**src/rtl/byte_unstrip.sv**
```systemverilog
// byte_unstrip: receive-side lane de-striper. Accepts one LANES-wide word per
// handshake, replays the lanes one byte per clock (lane 0 first), checks
// packet framing, drops fill symbols and reports packet boundaries, length
// and framing errors.
module byte_unstrip #(
  parameter int LANES = 4,
  parameter int BITS  = 7,
  parameter int LEN_W = 16
) (
  input  logic                      CLK,
  input  logic                      RESET_L,
  input  logic                      IN_VALID,
  output logic                      IN_READY,
  input  logic [(BITS+1)*LANES-1:0] LANE_D,
  input  logic [LANES-1:0]          LANE_DK,
  output logic [BITS:0]             O_D,
  output logic                      O_DK,
  output logic                      O_VALID,
  output logic                      PKT_START,
  output logic                      PKT_DONE,
  output logic                      PKT_ABORT,
  output logic [LEN_W-1:0]          PKT_LEN,
  output logic                      ERR,
  output logic [2:0]                ERR_CODE
);

  localparam int BW    = BITS + 1;
  localparam int IDX_W = (LANES > 1) ? $clog2(LANES) : 1;
  localparam logic [IDX_W-1:0] LAST_LANE = IDX_W'(LANES - 1);

  localparam logic [BITS:0] SYM_STP = BW'(8'hFB);
  localparam logic [BITS:0] SYM_SDP = BW'(8'h5C);
  localparam logic [BITS:0] SYM_END = BW'(8'hFD);
  localparam logic [BITS:0] SYM_EDB = BW'(8'hFE);
  localparam logic [BITS:0] SYM_COM = BW'(8'hBC);
  localparam logic [BITS:0] SYM_SKP = BW'(8'h1C);
  localparam logic [BITS:0] SYM_IDL = BW'(8'h7C);

  typedef enum logic {S_IDLE, S_PKT} state_t;

  // Length counter increment that sticks at all-ones instead of wrapping.
  function automatic logic [LEN_W-1:0] sat_inc(input logic [LEN_W-1:0] v);
    return (&v) ? v : v + LEN_W'(1);
  endfunction

  // Serialiser state: buffered word, lane pointer, occupancy
  logic [BW*LANES-1:0] word_q;
  logic [LANES-1:0]    dk_q;
  logic [IDX_W-1:0]    idx_q;
  logic                busy_q;

  // Framing state
  state_t              state_q, state_d;
  logic [LEN_W-1:0]    len_q, len_d;

  // Registered outputs
  logic [BITS:0]       od_q, od_d;
  logic                odk_q, odk_d;
  logic                ov_q, ov_d;
  logic                st_q, st_d;
  logic                dn_q, dn_d;
  logic                ab_q, ab_d;
  logic [LEN_W-1:0]    plen_q, plen_d;
  logic                err_q, err_d;
  logic [2:0]          code_q, code_d;

  // Current slot decode
  logic [BITS:0]       cur_b;
  logic                cur_dk;
  logic                is_start, is_end, is_fill;
  logic                is_first, is_last;
  logic                in_acc;

  // Pick the byte of the lane being replayed and classify it.
  always_comb begin
    cur_b    = word_q[BW*int'(idx_q) +: BW];
    cur_dk   = dk_q[idx_q];
    is_first = (idx_q == '0);
    is_last  = (idx_q == LAST_LANE);
    is_start = cur_dk && ((cur_b == SYM_STP) || (cur_b == SYM_SDP));
    is_end   = cur_dk && ((cur_b == SYM_END) || (cur_b == SYM_EDB));
    is_fill  = cur_dk && ((cur_b == SYM_SKP) || (cur_b == SYM_IDL) || (cur_b == SYM_COM));
    // Ready while the last lane is going out keeps back-to-back words bubble-free.
    IN_READY = !busy_q || is_last;
    in_acc   = IN_VALID && IN_READY;
  end

  // Framing decision for the byte in the current slot.
  always_comb begin
    state_d = state_q;
    len_d   = len_q;
    ov_d    = 1'b0;
    st_d    = 1'b0;
    dn_d    = 1'b0;
    ab_d    = 1'b0;
    err_d   = 1'b0;
    code_d  = code_q;
    plen_d  = plen_q;
    if (busy_q) begin
      if (state_q == S_IDLE) begin
        if (is_start) begin
          if (is_first) begin
            state_d = S_PKT;
            st_d    = 1'b1;
            ov_d    = 1'b1;
            len_d   = '0;
          end else begin
            err_d  = 1'b1;
            code_d = 3'd1;
          end
        end else if (is_end) begin
          err_d  = 1'b1;
          code_d = 3'd5;
        end else if (!is_fill) begin
          err_d  = 1'b1;
          code_d = 3'd3;
        end
      end else begin
        if (is_start) begin
          // A new start inside a packet abandons the open one.
          err_d   = 1'b1;
          code_d  = 3'd4;
          state_d = S_IDLE;
          ab_d    = 1'b1;
          plen_d  = len_q;
        end else if (is_end) begin
          if (is_last) begin
            state_d = S_IDLE;
            ov_d    = 1'b1;
            plen_d  = len_q;
            if (cur_b == SYM_END) dn_d = 1'b1;
            else                  ab_d = 1'b1;
          end else begin
            err_d  = 1'b1;
            code_d = 3'd2;
          end
        end else if (is_fill) begin
          err_d  = 1'b1;
          code_d = 3'd6;
        end else begin
          ov_d  = 1'b1;
          len_d = sat_inc(len_q);
        end
      end
    end
    // Dropped slots leave the previous byte on the output.
    od_d  = ov_d ? cur_b  : od_q;
    odk_d = ov_d ? cur_dk : odk_q;
  end

  // Word buffer payload; only meaningful while busy_q is set.
  always_ff @(posedge CLK) begin
    if (in_acc) begin
      word_q <= LANE_D;
      dk_q   <= LANE_DK;
    end
  end

  // Control, framing and output registers.
  always_ff @(posedge CLK or negedge RESET_L) begin
    if (!RESET_L) begin
      idx_q   <= '0;
      busy_q  <= 1'b0;
      state_q <= S_IDLE;
      len_q   <= '0;
      od_q    <= '0;
      odk_q   <= 1'b0;
      ov_q    <= 1'b0;
      st_q    <= 1'b0;
      dn_q    <= 1'b0;
      ab_q    <= 1'b0;
      plen_q  <= '0;
      err_q   <= 1'b0;
      code_q  <= '0;
    end else begin
      if (in_acc) begin
        idx_q  <= '0;
        busy_q <= 1'b1;
      end else if (busy_q) begin
        if (is_last) busy_q <= 1'b0;
        else         idx_q  <= idx_q + IDX_W'(1);
      end
      state_q <= state_d;
      len_q   <= len_d;
      od_q    <= od_d;
      odk_q   <= odk_d;
      ov_q    <= ov_d;
      st_q    <= st_d;
      dn_q    <= dn_d;
      ab_q    <= ab_d;
      plen_q  <= plen_d;
      err_q   <= err_d;
      code_q  <= code_d;
    end
  end

  assign O_D       = od_q;
  assign O_DK      = odk_q;
  assign O_VALID   = ov_q;
  assign PKT_START = st_q;
  assign PKT_DONE  = dn_q;
  assign PKT_ABORT = ab_q;
  assign PKT_LEN   = plen_q;
  assign ERR       = err_q;
  assign ERR_CODE  = code_q;

endmodule

```
**config.mk**
```make
export PLATFORM = asap7
export DESIGN_NAME = byte_unstrip
export DESIGN_NICKNAME = d
export VERILOG_FILES = /design/src/rtl/byte_unstrip.sv
export SDC_FILE = /design/constraint.sdc
export NUM_CORES = 1
export LEC_CHECK = 0
export ABC_AREA = 0
export BUFFER_PORTS_ARGS = -buffer_cell BUFx2_ASAP7_75t_R
export CORE_UTILIZATION = 40
export CORNER = TC
export CTS_CLUSTER_SIZE = 20
export DETAILED_ROUTE_END_ITERATION = 10
export REMOVE_ABC_BUFFERS = 1
export SLEW_MARGIN = 20
export SYNTH_ARGS = -nofsm -noshare
export SYNTH_HDL_FRONTEND = slang
export SYNTH_SLANG_ARGS = --single-unit
```
**constraint.sdc**
```tcl
# times in ps, capacitances in fF
create_clock -name CLK -period 410 [get_ports CLK]
set_input_delay 41 -clock CLK [delete_from_list [all_inputs] [get_ports CLK]]
set_output_delay 41 -clock CLK [all_outputs]
set_load 2 [all_outputs]
```
## After elaboration in Yosys (flattened, before gate mapping)

Index checks and enable logic that the tools add are counted.

| word-level totals | value |
|---|---|
| output and inout port bits | 34 |
| input port bits | 39 |
| register bits | 89 |
| word-level logic and storage cells | 117 |

| operators by class | value |
|---|---|
| reduce and logical (&&, ||, !) cells | 21 |
| add/sub/neg operators | 2 |
| order comparisons | 1 |
| multiplexer cells | 60 |
| equal/unequal tests | 17 |
| shift-type cells | 1 |

Operators with widths:

| operator | number |
|---|---|
| 16-bit 2-to-1 mux | 10 |
| 1-bit 2-to-1 mux | 37 |
| 8-bit equality test (second input constant) | 4 |
| 32-bit by 6-bit indexed part select with 8-bit output | 1 |
| 3-bit 2-to-1 mux | 9 |
| 16-bit by 1-bit adder with 16-bit output (second input constant) | 1 |
| 8-bit by 7-bit equality test with 1-bit output (second input constant) | 2 |
| 16-bit AND reduction | 1 |
| 2-bit nonzero test | 5 |
| 8-bit by 5-bit equality test with 1-bit output (second input constant) | 1 |
| 2-bit inequality test (second input constant) | 4 |
| 4-bit inequality test (second input constant) | 2 |
| 7-bit AND reduction | 1 |
| 2-bit 2-to-1 mux | 3 |
| 1-bit logical OR | 5 |
| 5-bit AND reduction | 1 |
| 1-bit logical AND | 4 |
| 4-bit by 1-bit inequality test with 1-bit output (second input constant) | 1 |
| 4-bit AND reduction | 1 |
| 2-bit by 3-bit < comparator with 1-bit output (second input constant) | 1 |
| 3-bit inequality test (second input constant) | 1 |
| 2-bit by 1-bit adder with 2-bit output (second input constant) | 1 |
| 1-bit binary-select mux with 2-bit select | 1 |
| 2-bit equality test (second input constant) | 1 |
| other kinds (4) | 4 |

## Depth between registers and ports, before layout

Gate-level depths: netlist (run 1).

| logic depth | value |
|---|---|
| depth after elaboration | 10 |
| depth in mapped cells | 12 |
| depth with buffers taken out | 9 |

## Worst setup path before layout (run 1)

Ideal clock, no wire load.

| timing | value |
|---|---|
| path kind | flip-flop to flip-flop |
| from | register idx_q[1] |
| to | register len_q[12] |
| setup slack | 21.3 ps |
| required time | 389.5 ps |
| library setup time | 20.5 ps |
| period minus slack after synthesis | 388.7 ps |
| data arrival time | 368.3 ps |
| cell stages (with the launch flop) | 11 |
| path buffers | 2 |
| path through | DFFASRHQNx1 > BUFx6f > AND2x2 > AO211x2 > AOI22x1 > AND5x1 > AO21x2 > AOI221x1 > OAI21x1 > BUFx6f > AO221x2 |

| on the way | value |
|---|---|
| cells in the longest elaborated chain, start to end | 7 |
| elaborated cells between the ends (all ways) | 25 |
| those cells by class | 11 x eq/ne; 1 x shift; 2 x mux; 11 x reduce/logical |

Ends and longest elaborated chain:

| element | line | RTL |
|---|---|---|
| start, declared | 49 | `logic [IDX_W-1:0] idx_q;` |
| start signal, assigned | 181 | `else idx_q <= idx_q + IDX_W'(1);` |
| 32-bit by 6-bit indexed part select with 8-bit output | 76 | `cur_b = word_q[BW*int'(idx_q) +: BW];` |
| 8-bit by 5-bit equality test with 1-bit output or 8-bit by 7-bit equality test with 1-bit output (tied branches) | 82 | `is_fill = cur_dk && ((cur_b == SYM_SKP) \|\| (cur_b == SYM_IDL) \|\| (cur_b == SYM_COM));` |
| 1-bit logical OR (2 in series) | 82 |  |
| 1-bit logical AND | 82 |  |
| 2-bit inequality test (no line) | n/a |  |
| 7-bit AND reduction (no line) * | n/a |  |
| end signal, assigned | 184 | `len_q <= len_d;` |
| end, declared | 54 | `logic [LEN_W-1:0] len_q, len_d;` |

Every way passes the cells marked *; elsewhere a longest branch is shown, timed or not. The select of a mux whose other input is x is not followed.
A chain may end at the register's enable or synchronous reset.

## Worst setup path after layout (run 1)

| timing | value |
|---|---|
| from | register idx_q[1] |
| to | register plen_q[9] (netlist: PKT_LEN[9]) |

| on the way | value |
|---|---|
| cells in the longest elaborated chain, start to end | 6 |
| elaborated cells between the ends (all ways) | 16 |
| those cells by class | 5 x eq/ne; 1 x shift; 3 x mux; 7 x reduce/logical |

Ends and longest elaborated chain:

| element | line | RTL |
|---|---|---|
| 32-bit by 6-bit indexed part select with 8-bit output | 76 |  |
| 8-bit equality test, or another cell as far along | 80 | `is_start = cur_dk && ((cur_b == SYM_STP) \|\| (cur_b == SYM_SDP));` |
| 1-bit logical OR, on equally long branches | 80, 81 |  |
| 1-bit logical AND, on equally long branches | 80, 81 |  |
| 2-bit nonzero test (no line) | n/a |  |
| 4-bit AND reduction (no line) | n/a |  |
| end signal, assigned | 191 | `plen_q <= plen_d;` |
| end, declared | 63 | `logic [LEN_W-1:0] plen_q, plen_d;` |

Parallel ways exist; a longest one is shown, timed or not. The select of a mux whose other input is x is not followed.

==> results of run 1 <==
-- per-layer routing --
layer  up-vias  wire [µm]  part of all wire (%)  global-route usage [%]
M1        1935          -                     -                       -
M2        2670        554                    42                   16.57
M3         181        641                    48                   14.26
M4          48         89                   6.7                   2.519
M5           0         44                   3.3                   2.693
M6           0          0                     0                       0
M7           -          0                     0                       0
-- worst max-delay path by stage --
stage,to,slack [ps],cells after the start
floorplan,len_q[10],-130,8
global placement,len_q[7],0.4,9
detailed placement,len_q[7],-5,9
CTS,PKT_LEN[11],4,10
global route,PKT_LEN[11],-6,10
finish,PKT_LEN[9],2,10
-- layout by cell type, fill, tap and decap left out, drive strengths merged, types with 5 or more instances in the layout --
master	Yosys	routed
AND2	30	30
AND3	21	21
AND4	6	6
AND5	9	9
AO21	49	49
AO211	13	13
AO221	15	15
AOI211	5	5
AOI22	12	12
BUF	29	142
DFFASRHQN	53	53
DFFHQN	36	36
INV	73	75
NAND2	26	27
NOR2	38	38
OA21	30	30
OA211	9	9
OR2	8	8
OR3	9	9
TIEHI	1	53
-- cells by family after synthesis --
group           Yosys count  synth area share (%)
compound gates          144                 25.85
xor+xnor                  3                0.7158
buf+inv                 102                 8.989
flops                    89                 44.17
other cells               1               0.06316
simple gates            150                 20.21
-- stage by stage --
stage	setup TNS [ps]	cell area [µm²]	utilization (%)	worst slack (ps)	power (mW)
after floorplan	-5130	68.53	-	-130.4	0.8652
final	0	83.54	49.13	2.290	1.137
after detailed placement	-36.17	78.35	46.07	-4.678	0.9826
after global placement	0	78.35	46.07	0.4464	0.9787
after CTS	0	82.41	48.46	4.223	1.139
after global routing	-69.89	83.54	49.13	-6.111	1.186
-- sequential cells by signal, summed over array words and instances (netlist names), 2 cells and up --
register and cells:
O_D 8, idx_q 2, ERR_CODE 3, PKT_LEN 16
dk_q 4, len_q 16, word_q 32
-- repair_timing --
action	CTS	global route
pin swaps	1	1
endpoints found under the hold margin	30	16
gates cloned	0	2
setup buffers	1	0
endpoints found under the setup margin	13	21
resized for setup	0	3
hold buffers	30	5
-- area by class of cell --
type | instances | area [µm²] | share of cell area [%]
Tap cell | 96 | 2.799 | 3.351
Multi-Input combinational cell | 298 | 32.56 | 38.97
Tie cell | 53 | 2.318 | 2.775
Sequential cell | 89 | 30.59 | 36.61
Clock buffer | 14 | 1.575 | 1.885
Timing Repair Buffer | 128 | 10.34 | 12.37
Inverter | 73 | 3.222 | 3.857
Clock inverter | 2 | 0.1458 | 0.1745
-- power by group through the flow --
stage               sequential [mW]  clock [mW]  combinational [mW]
floorplan                     0.427           0               0.438
global placement              0.417           0               0.562
detailed placement            0.416           0               0.567
CTS                           0.408       0.158               0.573
global route                  0.413       0.167               0.606
finish                        0.408       0.155               0.574
-- critical path, delay by kind of cell (launching register included) --
family	cells	cell delay (ps)
AOI/OAI and AO/OA	6	175
and+or+nand+nor	2	64
DFF	1	79
buffers and inverters	2	64
==> impl_metrics.csv, run 1 <==
group,metric,value,unit
power,peakVddDrop,3.094,mV
floorplanning,dieArea,229.8,µm²
synth,synth_top_cell_by_area,"DFFASRHQNx1",
synth,synthCells,489,
place,port_buffers,72,
clock_network,cts.sinks,89,
power,p_sw,0.4453,mW
sta,skew,5.664,ps
synth,synth_most_common_cell,"INVx1",
place,finalWeightedCongestion,0.5428,
routing,first_pass_iters,4,
synth,ys_seq_elements,89,
sta,holdWs,6.077,ps
grt,grt_pass1_vias,4665,
worst_setup_path,r2r_cells,10,
clock_network,htree_levels,3,
grt,grt_util_all_layers,7.348,%
layout,layout-drive-gt1-share,38.66,%
synth,syn_area,69.26,µm²
grt,gr-total-overflow,0,
synth,synthDominantCellAreaShare,29.01,%
synth,ys_warn_count,1,
worst_setup_path,crit_path_end_kind,"flop",
layout,final_cells,753,
synth,yosys-top-cells-area,"DFFASRHQNx1, DFFHQNx1, AO21x1",
layout,finalNetCount,691,
min_path,min_path_cells,3,
worst_setup_path,r2r-end,"PKT_LEN[9]",
synth,synthArstFlopShare,59.55,%
power,p_int,0.6916,mW
place,numPlacedInstances,697,
worst_setup_path,path_cells,"BUFx6f -> AND2x2 -> AO211x2 -> AOI22x1 -> AND5x1 -> AO21x2 -> AO32x2 -> BUFx3 -> AO21x1 -> OA21x2",
routing,final_antenna_net_count,0,
worst_setup_path,timing.rr.start,"idx_q[1]",
routing,drt-total-wl,1331,µm
layout,area_growth_syn_to_layout,20.63,%
sta,tightest_slew,173.6,ps
worst_setup_path,arrival,456,ps
power,power_density,13610,nW/µm²
sta,slew_headroom,45.75,%
min_path,whs_endpoint,"dk_q[3]",
power,switching_share,39.16,%
outcome,run_status,"finished, final reports clean",
floorplanning,start_util,40.72,%
worst_setup_path,startpoint,"idx_q[1]",
sta,rsz0062_at_grt,"true",
worst_setup_path,startpoint_type,"flop",
synth,dominantRegCellSynth,"DFFASRHQNx1",
worst_setup_path,critPathMaxStageDelay,79,ps
place,dpl.hpwl,985.9,µm
worst_setup_path,critPathSlowestCell,"DFFASRHQNx1",
min_path,min-delay-start,"LANE_DK[3]",
routing,avgRoutedWirePerCell,1.768,µm
clock_network,clk_pin_slew,26,ps
clock_network,cts_root_buffer,"BUFx4",
worst_setup_path,regToRegSetupSlack,2,ps
power,pwr-share-clk,13.6,%
routing,drc,0,
sta,clock.fmax,2.453,GHz
floorplanning,die_h,15.16,µm
clock_network,cts_tree,"done",
synth,syn_avg_cell_area,0.1416,µm²
grt,grt_max_degree,54,
sta,final_hold_viol_count,0,
sta,fin_crit,407.7,ps
floorplanning,ios,73,
sta,drv_slew,0,
routing,drt_iter0_drc,134,
floorplanning,rows,48,
layout,diodes,0,
clock_network,numCtsBuffers,9,
min_path,hold_class,"input port to flop",
synth,ys_seq_area_share,44.17,%
power,p_leak,64.30,nW
grt,grt_first_pass_wirelength,2201,µm
clock_network,max-clock-path-buffers,2,
power,pwr-share-seq,35.8,%
floorplanning,die_x,15.16,µm
worst_setup_path,worstPathRequired,458,ps
run,drv_cap,0,
worst_setup_path,crit_fanout,10,
floorplanning,core,170.1,µm²
clock_network,clock_latency,66,ps
power,power_frac_comb,50.5,%
worst_setup_path,crit_type,"flop to flop",
layout,n_fill_cell,901,
sta,setup_viol,0,
synth,netlist_top_cells_count,"INVx1, DFFASRHQNx1, AO21x1",
sta,timing.final.crit_share,99.44,%
synth,synth.distinct_cells,40,
routing,avgViaCountPerCell,6.420,
routing,dr_total_vias,4834,
(Power assumes the default switching activity.)
==> run 2, diff against run 1 <==
--- a/config.mk
+++ b/config.mk
@@ -7,7 +7,7 @@
 export LEC_CHECK = 0
 export ABC_AREA = 0
 export BUFFER_PORTS_ARGS = -buffer_cell BUFx2_ASAP7_75t_R
-export CORE_UTILIZATION = 40
+export CORE_UTILIZATION = 34
 export CORNER = TC
 export CTS_CLUSTER_SIZE = 20
 export DETAILED_ROUTE_END_ITERATION = 10
==> constraint.sdc (replaced) <==
# times in ps, capacitances in fF
create_clock -name CLK -period 451 [get_ports CLK]
set_input_delay 45.1 -clock CLK [delete_from_list [all_inputs] [get_ports CLK]]
set_output_delay 45.1 -clock CLK [all_outputs]
set_load 2 [all_outputs]
==> run 2 against run 1 <==
Against the previous run:
- sequential cell count unchanged
- final area decreased by 0.91%
- total power decreased by 11%
- utilization decreased by 7.6 points
- die area increased by 15%
- sequential share of layout area increased by 0.34 points
- non-clock buffer count decreased by 12
- register-to-register slack improved by 24 ps
- first-iteration DRC count decreased by 20%
- clock skew decreased by 0.40 ps
- global-route usage decreased by 1.1 points
- count of clock-buffer cells in the layout decreased by 4
- critical path type unchanged
- largest power group unchanged
- highest routed layer unchanged
==> impl_metrics.csv, run 2 (synthesis results as in run 1) <==
group,metric,value,unit
outcome,run_status,"finished, final reports clean",
sta,clock.fmax,2.352,GHz
layout,diodes,0,
layout,largest_register_ffs,32,
sta,timing.final.crit_share,94.27,%
worst_setup_path,path_cells,"BUFx6f -> AND2x2 -> AO211x2 -> AOI22x1 -> AND5x1 -> AO21x2 -> AOI221x1 -> OAI21x1 -> AO221x2",
worst_setup_path,regToRegSetupSlack,26,ps
power,power_density,12230,nW/µm²
worst_setup_path,crit_fanout,28,
place,numPlacedInstances,697,
worst_setup_path,arrival,475,ps
power,p_int,0.6022,mW
worst_setup_path,startpoint_type,"flop",
sta,final_hold_viol_count,0,
clock_network,clk_pin_slew,29,ps
worst_setup_path,critPathTopFamily,"compound AO/OA/AOI/OAI gates",
worst_setup_path,timing.rr.start,"idx_q[1]",
place,finalWeightedCongestion,0.5393,
worst_setup_path,path_depth,9,
power,p_leak,61.91,nW
worst_setup_path,crit_type,"flop to flop",
layout,area_growth_syn_to_layout,19.54,%
power,power_frac_comb,49.6,%
floorplanning,core,199.4,µm²
power,pwr-share-seq,36.6,%
layout,final_cells,748,
floorplanning,ios,73,
sta,drv_slew,0,
layout,n_fill_cell,1001,
sta,tightest_slew,158.9,ps
place,placed_cell_area,77.65,µm²
grt,grt_first_pass_wirelength,2177,µm
clock_network,max-clock-path-buffers,2,
worst_setup_path,r2r-end,"len_q[7]",
worst_setup_path,r2r_cells,9,
sta,slew_headroom,50.33,%
worst_setup_path,cp-endpoint,"len_q[7]",
worst_setup_path,cp.buffers_inverters,1,
power,peakVddDrop,2.875,mV
clock_network,cts_root_buffer,"BUFx4",
routing,drt_iter0_drc,107,
clock_network,cts_tree,"done",
power,total_power,1.012,mW
routing,avgViaCountPerCell,6.360,
layout,fin_area,82.79,µm²
clock_network,htree_levels,3,
layout,multi_input_area,32.40,µm²
layout,finalNetCount,678,
sta,fin_crit,425.2,ps
worst_setup_path,critPathMaxStageDelay,76,ps
routing,avgRoutedWirePerCell,1.766,µm
grt,gr-total-overflow,0,
place,port_buffers,72,
floorplanning,die_x,16.27,µm
sta,setup_viol,0,
clock_network,cts.sinks,89,
worst_setup_path,startpoint,"idx_q[1]",
worst_setup_path,crit_path_end_kind,"flop",
clock_network,numCtsBuffers,9,
power,p_sw,0.4098,mW
layout,layout-drive-gt1-share,37.27,%
worst_setup_path,worstPathRequired,501,ps
layout,regArea,30.59,µm²
floorplanning,rows,52,
floorplanning,die_h,16.27,µm
clock_network,cts_resized,0,
layout,final_common_cell,"BUFx2",
grt,grt_util_all_layers,6.264,%
floorplanning,dieArea,264.8,µm²
routing,first_pass_iters,4,
grt,grt_max_degree,54,
power,switching_share,40.49,%
routing,final_antenna_net_count,0,
worst_setup_path,critPathSlowestCell,"DFFASRHQNx1",
layout,final_cell_mix,"BUFx2, INVx1, DFFASRHQNx1, TIEHIx1, AO21x1",
floorplanning,start_util,34.73,%
layout,regMostFlops,"word_q",
routing,drt-total-wl,1321,µm
min_path,hold_class,"input port to flop",
place,dpl.hpwl,984.6,µm
sta,skew,5.262,ps
routing,dr_total_vias,4757,
run,drv_cap,0,
grt,grt_pass1_vias,4600,
clock_network,clock_latency,67,ps
routing,drc,0,
sta,tns,0,ps
sta,rsz0062_at_grt,"false",
power,pwr-share-clk,13.8,%
run 2: changes by cell type in the layout (fill, tap and decap cells not counted), sizes merged:
| cell | delta |
|---|---|
| NAND2 | -1 |
| BUF | -16 |
| CKINVDC | +2 |
| INV | +2 |
run 2: power groups by stage:
stage	combinational [mW]	sequential (mW)	clock, mW
2_1_floorplan	0.398	0.389	0
3_3_place_gp	0.494	0.380	0
3_5_place_dp	0.498	0.380	0
4_1_cts	0.504	0.372	0.143
5_1_grt	0.531	0.376	0.150
6_report	0.502	0.370	0.139
run 2: layer usage:
| layer | up-vias | track usage (%) | wire, µm |
|---|---|---|---|
| M1 | 1909 | - | - |
| M6 | 0 | 0 | 0 |
| M2 | 2603 | 14.01 | 545 |
| M4 | 47 | 2.024 | 92 |
| M7 | - | 0 | 0 |
| M5 | 0 | 2.317 | 45 |
| M3 | 198 | 12.26 | 637 |
run 2: area by class of cell:
cell class	instances	area share [%]
sequential	89	36.95
tap	104	3.663
tie	53	2.800
timing repair buffer	116	11.03
clock inverter	6	1.215
inverter	73	3.892
multi-input combinational	297	39.13
clock buffer	10	1.321
run 2: tightest hold or removal path, delay by kind of cell:
| kind | cells | cell delay [ps] |
|---|---|---|
| compound gates | 1 | 17 |
| buf+inv | 1 | 15 |
| simple gates | 1 | 15 |
run 2: worst min-delay path by stage:
stage / from / endpoint / slack [ps] / depth (start not counted)
2_1_floorplan: RESET_L / ERR / 24 / 0
3_3_place_gp: O_D[0] / O_D[0] / 58 / 1
3_5_place_dp: O_D[0] / O_D[0] / 58 / 1
4_1_cts: LANE_D[25] / word_q[25] / 5 / 3
5_1_grt: LANE_DK[2] / dk_q[2] / 4 / 3
6_report: LANE_D[25] / word_q[25] / 8 / 3
run 2: stage by stage:
stage	hold WS [ps]	setup slack (ps)	util [%]
global route	4.375	11.25	41.52
floorplan	23.94	-89.44	-
global placement	57.58	39.24	38.94
finish	8.373	25.85	41.52
CTS	5.208	30.12	41.09
detailed placement	57.66	32.04	38.94
run 2: repair_timing:
item | in CTS | in global routing
hold endpoints to repair | 30 | 22
setup buffers | 0 | 0
hold buffers | 30 | 2
==> run 3, diff against run 2 <==
--- a/config.mk
+++ b/config.mk
@@ -7,6 +7,7 @@
 export LEC_CHECK = 0
 export ABC_AREA = 0
 export BUFFER_PORTS_ARGS = -buffer_cell BUFx2_ASAP7_75t_R
+export CORE_ASPECT_RATIO = 2
 export CORE_UTILIZATION = 34
 export CORNER = TC
 export CTS_CLUSTER_SIZE = 20
==> constraint.sdc (replaced) <==
# times in ps, capacitances in fF
create_clock -name CLK -period 470 [get_ports CLK]
set_input_delay 47 -clock CLK [delete_from_list [all_inputs] [get_ports CLK]]
set_output_delay 47 -clock CLK [all_outputs]
set_load 2 [all_outputs]
==> run 3 against run 2 <==
Against the previous run:
- total power fell by 3.2%
- maximum frequency fell by 4.9%
- sequential cell count did not move
- clock power barely moved
- non-clock buffer count fell by 1
- count of clock-buffer cells in the layout rose by 3
- routed wire length rose by 8.1%
- via count fell by 0.71%
- critical path depth did not move
- utilization rose by 0.13 points
- combinational power fell by 4.2%
- worst hold slack improved by 1.5 ps
- critical path type unchanged
- largest cell class unchanged
==> impl_metrics.csv, run 3 (synthesis results as in run 1) <==
group,metric,value,unit
worst_setup_path,arrival,506,ps
layout,finalNetCount,677,
layout,final_cell_mix,"BUFx2, INVx1, DFFASRHQNx1, TIEHIx1, AO21x1",
layout,area_growth_syn_to_layout,20.69,%
worst_setup_path,worstPathRequired,530,ps
layout,largest_register_ffs,32,
worst_setup_path,critPathSlowestCell,"DFFASRHQNx1",
place,port_buffers,72,
sta,timing.final.crit_share,95.09,%
worst_setup_path,critPathMaxStageDelay,74,ps
sta,final_hold_viol_count,0,
grt,gr-total-overflow,0,
worst_setup_path,path_cells,"BUFx3 -> AND2x2 -> AO211x2 -> AO221x1 -> AND3x1 -> OA21x2 -> NOR3x1 -> OAI21x1 -> AO221x2",
layout,final_cells,791,
routing,dr_total_vias,4723,
layout,regArea,30.59,µm²
power,p_leak,61.93,nW
grt,grt_util_all_layers,6.671,%
sta,rsz0062_at_grt,"false",
layout,n_fill_cell,1042,
sta,holdWs,9.840,ps
power,total_power,0.9795,mW
place,finalWeightedCongestion,0.5320,
place,numPlacedInstances,739,
routing,drt_iter0_drc,133,
worst_setup_path,crit_type,"flop to flop",
sta,tightest_slew,160.6,ps
place,dpl.hpwl,1101,µm
worst_setup_path,crit_path_end_kind,"flop",
run,drv_cap,0,
routing,final_antenna_net_count,0,
worst_setup_path,crit_fanout,24,
sta,fin_crit,446.9,ps
routing,avgRoutedWirePerCell,1.805,µm
worst_setup_path,timing.rr.start,"idx_q[1]",
clock_network,clock_latency,67,ps
floorplanning,start_util,34.51,%
floorplanning,die_x,12.09,µm
grt,grt_pass1_vias,4699,
floorplanning,die_h,22.18,µm
sta,tns,0,ps
layout,layout-drive-gt1-share,37.33,%
outcome,run_status,"finished, final reports clean",
clock_network,max-clock-path-buffers,2,
min_path,hold_class,"input port to async pin",
floorplanning,core,200.7,µm²
floorplanning,ios,73,
routing,first_pass_iters,4,
layout,multi_input_area,32.41,µm²
grt,grt_first_pass_wirelength,2274,µm
layout,final_common_cell,"BUFx2",
power,power_density,11720,nW/µm²
sta,post-route-worst-setup-slack,23.10,ps
routing,drc,0,
power,peakVddDrop,2.861,mV
floorplanning,rows,74,
place,pre_cts_ws,20.70,ps
sta,clock.fmax,2.238,GHz
sta,setup_viol,0,
layout,regMostFlops,"word_q",
clock_network,numCtsBuffers,9,
routing,drt-total-wl,1428,µm
routing,avgViaCountPerCell,5.971,
layout,diodes,0,
worst_setup_path,cp.buffers_inverters,1,
floorplanning,dieArea,268.2,µm²
sta,drv_slew,0,
sta,slew_headroom,49.82,%
grt,grt_max_degree,54,
clock_network,cts_tree,"done",
worst_setup_path,startpoint_type,"flop",
clock_network,htree_levels,3,
worst_setup_path,critPathTopFamily,"compound AO/OA/AOI/OAI gates",
clock_network,cts.sinks,89,
sta,skew,5.898,ps
worst_setup_path,startpoint,"idx_q[1]",
clock_network,clk_pin_slew,27,ps
clock_network,cts_root_buffer,"BUFx4",
[run 3: cell count changes in the layout (fill, tap and decap cells not counted), sizes merged]
| cell | delta |
|---|---|
| INV | -1 |
| CKINVDC | -2 |
| BUF | +2 |
[run 3: metal layers]
layer | wire (µm) | share of wire, % | up-vias | GRT usage [%]
M6 | 0 | 0 | 0 | 0
M4 | 71 | 5.0 | 40 | 1.651
M5 | 41 | 2.9 | 0 | 2.288
M7 | 0 | 0 | - | 0
M1 | - | - | 1907 | -
M2 | 468 | 33 | 2596 | 11.51
M3 | 847 | 59 | 180 | 16.46
[run 3: path summary, 6_finish.rpt]
kind	endpoint	slack, ps	cells after the start
worst max-delay path	len_q[7]	23	9
worst min-delay path	ERR	10	3
worst max register to register	len_q[7]	23	9
worst min register to register	O_D[6]	57	1
max in group asynchronous	len_q[6]	367	5
min in group CLK	dk_q[3]	11	3
[run 3: per-stage QoR]
stage               util [%]  cell area, µm²
global placement       39.25           78.76
finish                 41.65           83.59
detailed placement     39.25           78.76
CTS                    41.10           82.48
floorplan                  -           68.53
global route           41.65           83.59
[run 3: area by class of cell]
class                           count  share of cell area (%)
Timing Repair Buffer              115                   10.66
Multi-Input combinational cell    297                   38.78
Tap cell                          148                   5.163
Tie cell                           53                   2.773
Clock inverter                      3                  0.2965
Clock buffer                       13                   1.884
Inverter                           73                   3.855
Sequential cell                    89                   36.60
[run 3: worst register-to-register path, delay by kind of cell, from the launching register on]
kind | cells | stage delay [ps]
compound gates | 5 | 210
buf+inv | 1 | 47
flops | 1 | 74
simple gates | 3 | 111
[run 3: power by group]
part | switching [mW] | internal, mW
Sequential | 0.0557 | 0.301
Clock | 0.0771 | 0.0645
Combinational | 0.256 | 0.225
Total | 0.389 | 0.590
[run 3: repair_timing]
| item | CTS | global route |
|---|---|---|
| hold endpoints to repair | 26 | 20 |
| setup endpoints to repair | 0 | 1 |
| hold buffers | 26 | 7 |
| gates resized for setup | 0 | 1 |
| setup buffers | 0 | 1 |
